$ cat config.mk
export PLATFORM = asap7
export DESIGN_NAME = prob_pulse_encoder
export DESIGN_NICKNAME = d
export VERILOG_FILES = /design/src/rtl/prob_pulse_encoder_pkg.sv /design/src/rtl/prob_pulse_encoder_cmag2.sv /design/src/rtl/prob_pulse_encoder.sv
export SDC_FILE = /design/constraint.sdc
export NUM_CORES = 2
export LEC_CHECK = 0
export CAP_MARGIN = 5
export CORE_MARGIN = 2
export CORE_UTILIZATION = 35
export CORNER = WC
export DETAILED_ROUTE_END_ITERATION = 7
export DONT_BUFFER_PORTS = 1
export HOLD_SLACK_MARGIN = 15.0
export PLACE_DENSITY = 0.5
export SYNTH_ARGS = -nofsm -noshare
export SYNTH_HDL_FRONTEND = slang
export SYNTH_SLANG_ARGS = --single-unit
$ cat constraint.sdc
# times in ps, capacitances in fF
create_clock -name clk -period 6690 [get_ports clk]
set_clock_uncertainty 20 [all_clocks]
set_input_delay 1338 -clock clk [delete_from_list [all_inputs] [get_ports clk]]
set_output_delay 1338 -clock clk [all_outputs]
set_load 3 [all_outputs]
$ cat src/rtl/prob_pulse_encoder_pkg.sv
// Shared definitions for the probability pulse encoder: Q15 constants and FSM states.
package prob_pulse_encoder_pkg;

  localparam int DW      = 17;
  localparam int FRAC    = 15;
  localparam int Q15_ONE = 32768;

  typedef enum logic [2:0] {
    IDLE,
    LOAD,
    WAIT,
    GAP,
    PULSE,
    TAIL
  } state_e;

endpackage

$ cat src/rtl/prob_pulse_encoder_cmag2.sv
// Combinational |a|^2 of a signed Q2.15 complex sample, clamped to 1.0 with a saturation flag.
module cmag2
  import prob_pulse_encoder_pkg::*;
#(
  parameter int AW = DW
) (
  input  logic signed [AW-1:0] re,
  input  logic signed [AW-1:0] im,
  output logic        [AW+1:0] p,
  output logic                 sat
);

  localparam logic [AW+1:0] ONE = (AW+2)'(Q15_ONE);

  logic signed [2*AW-1:0] re_sq;
  logic signed [2*AW-1:0] im_sq;
  logic        [AW+1:0]   re_term;
  logic        [AW+1:0]   im_term;
  logic        [AW+1:0]   sum;

  // Each square is rescaled back to Q15 and truncated, then the sum is clamped at 1.0
  always_comb begin
    re_sq   = re * re;
    im_sq   = im * im;
    re_term = (AW+2)'(re_sq >>> FRAC);
    im_term = (AW+2)'(im_sq >>> FRAC);
    sum     = re_term + im_term;
    sat     = (sum > ONE);
    p       = sat ? ONE : sum;
  end

endmodule

$ cat src/rtl/prob_pulse_encoder.sv
// Loads a frame of complex amplitudes, converts each to a pulse width, and plays a gap/pulse train on sq.
module prob_pulse_encoder #(
  parameter int          NSTATES    = 8,
  parameter int          DW         = prob_pulse_encoder_pkg::DW,
  parameter int          CW         = 32,
  parameter int unsigned GAP_CYC    = 5500000,
  parameter int unsigned PULSE_FULL = 2500000,
  parameter int unsigned TAIL_CYC   = 11000000,
  localparam int         IW         = $clog2(NSTATES)
) (
  input  logic                 clk,
  input  logic                 rst_n,
  input  logic                 amp_valid,
  output logic                 amp_ready,
  input  logic signed [DW-1:0] amp_re,
  input  logic signed [DW-1:0] amp_im,
  input  logic                 repeat_en,
  input  logic                 abort,
  output logic                 sq,
  output logic                 busy,
  output logic [IW-1:0]        cur_idx,
  output logic                 frame_done,
  output logic                 sat
);

  import prob_pulse_encoder_pkg::*;

  localparam logic [IW-1:0] LAST_IDX  = IW'(NSTATES - 1);
  localparam logic [CW-1:0] GAP_LAST  = CW'(GAP_CYC - 1);
  localparam logic [CW-1:0] TAIL_LAST = CW'(TAIL_CYC - 1);
  localparam int            PW        = CW + DW + 2;

  state_e          state;
  state_e          state_next;
  logic [CW-1:0]   cnt;
  logic [CW-1:0]   cnt_next;
  logic [IW-1:0]   idx;
  logic [IW-1:0]   idx_next;
  logic [IW-1:0]   load_idx;
  logic [IW-1:0]   load_next;
  logic [CW-1:0]   wbuf [NSTATES];
  logic [CW-1:0]   cur_w;
  logic            accept;
  logic            done_now;
  logic [DW+1:0]   p_comb;
  logic            sat_comb;
  logic [DW+1:0]   p_reg;
  logic [IW-1:0]   p_idx;
  logic            p_valid;
  logic [PW-1:0]   prod;
  logic [CW-1:0]   w_new;

  cmag2 #(
    .AW  (DW)
  ) u_cmag2 (
    .re  (amp_re),
    .im  (amp_im),
    .p   (p_comb),
    .sat (sat_comb)
  );

  assign accept     = amp_valid & amp_ready & ~abort;
  assign cur_w      = wbuf[idx];
  assign cur_idx    = idx;
  assign frame_done = done_now;

  // Width scaling for the beat captured on the previous edge
  always_comb begin
    prod  = PW'(p_reg) * PW'(PULSE_FULL);
    w_new = CW'(prod >> FRAC);
  end

  // First pipeline stage: hold the clamped probability and its destination index
  always_ff @(posedge clk or negedge rst_n) begin
    if (!rst_n) begin
      p_valid <= 1'b0;
      p_reg   <= '0;
      p_idx   <= '0;
    end else begin
      p_valid <= accept;
      if (accept) begin
        p_reg <= p_comb;
        p_idx <= load_idx;
      end
    end
  end

  // Width buffer write, one edge after the handshake; contents need no reset
  always_ff @(posedge clk) begin
    if (p_valid) begin
      wbuf[p_idx] <= w_new;
    end
  end

  // Saturation flag restarts on the first beat of each frame and accumulates over the rest
  always_ff @(posedge clk or negedge rst_n) begin
    if (!rst_n) begin
      sat <= 1'b0;
    end else if (accept) begin
      sat <= (state == IDLE) ? sat_comb : (sat | sat_comb);
    end
  end

  // Next-state logic: loading, then walking the gap/pulse sequence and the tail
  always_comb begin
    state_next = state;
    cnt_next   = cnt + CW'(1);
    idx_next   = idx;
    load_next  = load_idx;
    done_now   = 1'b0;
    if (abort) begin
      state_next = IDLE;
      cnt_next   = '0;
      idx_next   = '0;
      load_next  = '0;
    end else begin
      case (state)
        IDLE: begin
          cnt_next = '0;
          if (accept) begin
            state_next = LOAD;
            load_next  = IW'(1);
          end
        end
        LOAD: begin
          cnt_next = '0;
          if (accept) begin
            if (load_idx == LAST_IDX) begin
              state_next = WAIT;
              load_next  = '0;
            end else begin
              load_next = load_idx + IW'(1);
            end
          end
        end
        WAIT: begin
          state_next = GAP;
          cnt_next   = '0;
          idx_next   = '0;
        end
        GAP: begin
          if (cnt == GAP_LAST) begin
            cnt_next = '0;
            if (cur_w != '0) begin
              state_next = PULSE;
            end else if (idx == LAST_IDX) begin
              state_next = TAIL;
            end else begin
              idx_next = idx + IW'(1);
            end
          end
        end
        PULSE: begin
          if (cnt == cur_w - CW'(1)) begin
            cnt_next = '0;
            if (idx == LAST_IDX) begin
              state_next = TAIL;
            end else begin
              state_next = GAP;
              idx_next   = idx + IW'(1);
            end
          end
        end
        TAIL: begin
          if (cnt == TAIL_LAST) begin
            done_now   = 1'b1;
            cnt_next   = '0;
            idx_next   = '0;
            state_next = repeat_en ? GAP : IDLE;
          end
        end
        default: begin
          state_next = IDLE;
          cnt_next   = '0;
          idx_next   = '0;
          load_next  = '0;
        end
      endcase
    end
  end

  // State, counters and registered outputs; sq/busy/ready follow the next state so they never glitch
  always_ff @(posedge clk or negedge rst_n) begin
    if (!rst_n) begin
      state     <= IDLE;
      cnt       <= '0;
      idx       <= '0;
      load_idx  <= '0;
      sq        <= 1'b0;
      busy      <= 1'b0;
      amp_ready <= 1'b0;
    end else begin
      state     <= state_next;
      cnt       <= cnt_next;
      idx       <= idx_next;
      load_idx  <= load_next;
      sq        <= (state_next == PULSE);
      busy      <= (state_next != IDLE) && (state_next != LOAD);
      amp_ready <= (state_next == IDLE) || (state_next == LOAD);
    end
  end

endmodule

Word-level counts from Yosys, hierarchy flattened
Memory sizes are Yosys's and may differ from the RTL's.
Index checks and enable logic that the tools add are counted.

cells by class
  add/sub/neg operators = 5
  multiply operators = 3
  div/mod/pow operators = 0
  order comparisons = 1
  equal/unequal tests = 21
  shifts and indexed selects = 0
  muxes and demuxes = 36
  bitwise gates (word level) = 4
  reductions and logical operators = 10

operator list
  operator                                                          count
  two-way mux 32 bit                                                4
  one-hot mux 32 bit (3 select lines)                               1
  multiplier 17 x 17 -> 34 bit                                      2
  two-way mux 3 bit                                                 20
  multiplier 19 x 17 -> 36 bit (second input constant)              1
  adder 32 x 1 -> 32 bit (second input constant)                    1
  == test 32 x 23 -> 1 bit (second input constant)                  1
  == test 32 x 24 -> 1 bit (second input constant)                  1
  == test 32 bit                                                    1
  nonzero test 32 bit                                               1
  subtractor 32 x 1 -> 32 bit (second input constant)               1
  adder 19 bit                                                      1
  greater-than comparator 19 x 16 -> 1 bit (second input constant)  1
  two-way mux 19 bit                                                1
  != test 3 bit (second input constant)                             6
  one-hot mux 3 bit (6 select lines)                                1
  == test 3 bit (second input constant)                             5
  one-hot mux 3 bit (4 select lines)                                1
  one-hot mux 3 bit (3 select lines)                                1
  adder 3 x 1 -> 3 bit (second input constant)                      2
  == test 3 x 1 -> 1 bit (second input constant)                    2
  == test 3 x 2 -> 1 bit (second input constant)                    2
  zero test 3 bit                                                   2
  two-way mux 1 bit                                                 6
  13 further kinds                                                  15

word-level totals
  bits in registers = 68
  latch bits = 0
  bits in writable memories = 208
  bits in read-only memories = 0
  output and inout bits = 8
  word-level logic and storage cells = 92
  memories kept = 1

memory list
  memory  words  width  read ports  clocked after memory_dff  wr ports  RTL line                  text
  wbuf    8      26     1           0                         1         prob_pulse_encoder.sv:41  logic [CW-1:0] wbuf [NSTATES];

Longest topological paths before layout
  word-level depth = 8
  mapped depth = 35
  depth with buffers taken out = 32

Cells and area by module
A second synthesis with hierarchy kept.

second synthesis, totals
  cells, all modules = 4711
  area, all modules = 565.733 µm²

by module, submodules not included
  module              instances  cells an instance  area an instance (µm²)
  prob_pulse_encoder  1          2389               297.753
  cmag2               1          2322               267.980

Worst setup path before layout
No wires, ideal clock.

  path kind = input to register
  start point = input amp_re[6]
  end point = register p_reg[10]
  arrival time = 3102.0 ps
  required time = 6635.8 ps
  setup slack = 3533.8 ps
  stages = 32
  path buffers = 4
  path through = BUFx2 -> BUFx2 -> BUFx2 -> AND2x2 -> FAx1 -> INVx1 -> FAx1 -> INVx1 -> FAx1 -> FAx1 -> FAx1 -> FAx1 -> XOR2x2 -> AND2x2 -> AND3x1 -> OA211x2 -> NOR2x1 -> XNOR2x2 -> FAx1 -> INVx1 -> FAx1 -> MAJx2 -> MAJx2 -> OR5x1 -> AND3x1 -> OA21x2 -> XNOR2x2 -> AND5x1 -> AO31x2 -> BUFx2 -> AND5x1 -> OA21x2

between the ends
  longest elaborated chain between the ends = 4

RTL lines
  item                                      RTL line                        text
  from (decl)                               prob_pulse_encoder.sv:15        input logic signed [DW-1:0] amp_re,
  multiplier 17 x 17 -> 34 bit (*)          prob_pulse_encoder_cmag2.sv:23  re_sq = re * re;
  adder 19 bit (*)                          prob_pulse_encoder_cmag2.sv:27  sum = re_term + im_term;
  greater-than comparator 19 x 16 -> 1 bit  prob_pulse_encoder_cmag2.sv:28  sat = (sum > ONE);
  two-way mux 19 bit (*)                    prob_pulse_encoder_cmag2.sv:29  p = sat ? ONE : sum;
  to (signal assigned)                      prob_pulse_encoder.sv:82        p_reg <= p_comb;
  to (decl)                                 prob_pulse_encoder.sv:47        logic [DW+1:0] p_reg;

Every way passes the cells marked *; elsewhere a longest branch is shown, timed or not.
A chain may end at the register's enable or synchronous reset.

Final worst setup path
  start point = input amp_re[5]
  end point = register p_reg[14]

Same word-level chain as after synthesis.

==> metrics.md <==
| Metric | Value |
|---|---|
| Status | `finished clean` |
| Most frequent cells in the layout | `INVx1, FAx1, XNOR2x2, NAND2x1, AND2x2` |
| Hold Crit Class | `reg2reg` |
| Die Area | `1870 um^2` |
| Worst Path Buf+Inv | `3` |
| Final setup violation count | `0` |
| Post-Synthesis Cells | `4,480` |
| TritonCTS buffer count | `19` |
| HP Start | `wbuf[0][25]` |
| Fin. max-slew vios | `0` |
| Largest family of logic cells by synthesized area | `simple AND/OR/NAND/NOR gates` |
| Largest net degree at the start of global routing | `70` |
| Share of layout cells above drive strength 1 | `37.5%` |
| Filler Cells Inserted | `7,606` |
| Port Buf Inserts | `0` |
| Initial Util | `35.4%` |
| Ports | `47` |
| First-pass GRT wire length | `18,300 um` |
| Seq cells post-synth | `273` |
| Vias in the first global route | `32,900` |
| Clock Sinks | `273` |
| Fin crit share | `44.7%` |
| Post-CTS setup buffers | `0` |
| Max reg flops | `208` |
| Core area | `1520 um^2` |
| Cell mode on critical path | `FAx1` |
| Area growth syn-to-layout | `1.25%` |
| Setup total negative slack | `0 ps` |
| Fin. Hold Viols | `0` |
| Worst Tran Pin Value | `257 ps` |
| Register area share after synthesis | `15.9%` |
| XOR/XNOR Fraction of Synth Area | `17.5%` |
| CP Launch Type | `input pin` |
| DPL Wire Length | `9230 um` |
| Commonest non-fill, non-tap cell in the layout | `INVx1` |
| Global route total overflow | `0` |
| Final worst path period need | `2989 ps` |
| Multi-input logic area | `405 um^2` |
| CP max stage cell | `FAx1` |
| CTS Root Cell | `BUFx8` |
| Yosys top cell area share | `16.2%` |
| Worst-Skew Late Latency | `128 ps` |
| Worst path arrival time | `3055 ps` |
| Storage cell area | `85.3 um^2` |
| Crit end category | `register` |
| Crit Path Class | `in2reg` |
| H-tree depth | `1` |
| Critical Path RT | `6757 ps` |
| Reg clk slew, reported paths | `23 ps` |
| Hold buffer count at cts | `0` |
| CTS tree | `built` |
| DR iter-0 viols | `778` |
| WL per Instance | `2.51 um` |
| Netlist cell types | `43` |
| Origin of the worst setup path | `amp_re[5]` |
| Row count | `144` |
| Final wirelength | `11,900 um` |
| Worst Path Max Fanout | `32` |
| Total track usage | `7.59%` |
| CP top delay family | `adder cells` |
| DR pass1 iterations | `6` |
| Vias | `35,100` |
| Post-CTS sizing | `0` |
| Ys async rst share | `23.8%` |
| Worst R2R Start | `p_reg[3]` |
| Synth top area cells | `FAx1, XNOR2x2, DFFHQNx1` |
| Fin nets | `4,834` |
| Die width | `43.2 um` |
| Clock tree buffer depth | `3` |
| Simple logic cell fraction of the synthesized area | `22.7%` |
| RSZ-0062 raised after global routing | `false` |
| Area leader, netlist | `FAx1` |
| RePlAce Congestion | `0.575` |
| Avg Vias per Cell | `7.40` |
| Primary FF master, synth | `DFFHQNx1` |
| Max-cap check violation count | `0` |
| Max incr delay on CP | `132 ps` |
| Normalized max-slew margin | `19.8%` |
| Inserted Diodes | `0` |
| Ys Warns | `1` |
| Syn_area_per_cell | `0.120 um^2` |
| Fmax | `0.335 GHz` |
| Antenna Violating Nets Remaining | `0` |
| Die H | `43.2 um` |
| Compound-cell area share of the yosys netlist | `15.1%` |
| Netlist Area Pre-Place | `538 um^2` |
| DRC | `0` |
| Adder-cell share of the synthesized area | `20.1%` |
area by class of cell:
type | count | share of cell area [%]
multi-input cells | 3282 | 74.4
flip-flops and latches | 273 | 15.7
inverters | 678 | 5.45
well taps | 361 | 1.93
clock buffers | 23 | 1.19
repair buffers | 42 | 0.591
tie cells | 71 | 0.570
clock inverters | 10 | 0.257
worst paths after layout:
| path | to | slack (ps) | cells past startpoint |
|---|---|---|---|
| setup / recovery | p_reg[14] | 3701 | 28 |
| min in group asynchronous | cnt[1] | 1160 | 0 |
| max in group asynchronous | p_idx[0] | 5448 | 0 |
| hold reg to reg | wbuf[0][25] | 62 | 1 |
| hold / removal | wbuf[0][25] | 62 | 1 |
| setup reg to reg | wbuf[6][23] | 5147 | 23 |
routing by layer:
layer	track usage [%]	vias to the layer above	wire length [um]
M7	0	-	0
M6	0	0	0
M5	0.716	0	148
M4	0.583	68	480
M3	17.3	1050	6470
M2	17.6	20900	4810
M1	-	13000	-
through the flow:
step	util (%)	worst slack, ps	cell area (um^2)	std cells	hold slack [ps]
after global routing	35.8	3629	545	4740	66.5
final	35.8	3701	545	4740	62.5
after CTS	35.8	3708	545	4738	63.6
after floorplan	-	3534	541	4549	59.1
after detailed placement	35.3	3578	537	4705	62.9
after global placement	35.3	3584	537	4705	62.8
cell families (layout without fill, tap and decap cells):
logic type / Yosys count / after routing
compound gates: 745 / 745
xor+xnor: 586 / 586
fa+ha+maj: 585 / 585
buf+inv: 923 / 753
flops: 273 / 273
other cells: 2 / 71
simple gates: 1366 / 1366
cells in the mapped netlist (5+ instances only):
library cell  instances
AO221x1              11
AOI21x1              28
AND4x1               30
AO32x1               19
AO31x2                8
OA21x2              195
DFFHQNx1            208
INVx1               677
AOI211x1              8
AO211x2               5
NOR3x1                5
NOR2x1              151
DFFASRHQNx1          65
OR4x1                18
FAx1                428
OR5x1                11
OA22x2                8
OA31x2                8
OR2x2                99
OAI21x1              41
OAI22x1               9
XNOR2x2             418
OA211x2             135
AO22x1               19
AND2x2              359
NAND3x1               5
NAND2x1             418
OR3x1               142
XOR2x2              168
AO21x1              244
BUFx2               243
AND5x1               24
MAJx2               157
AND3x1              103
Power is left out: the tool's default activity adds up to more than one toggle a clock period on the data nets, which glitch-free logic cannot reach.
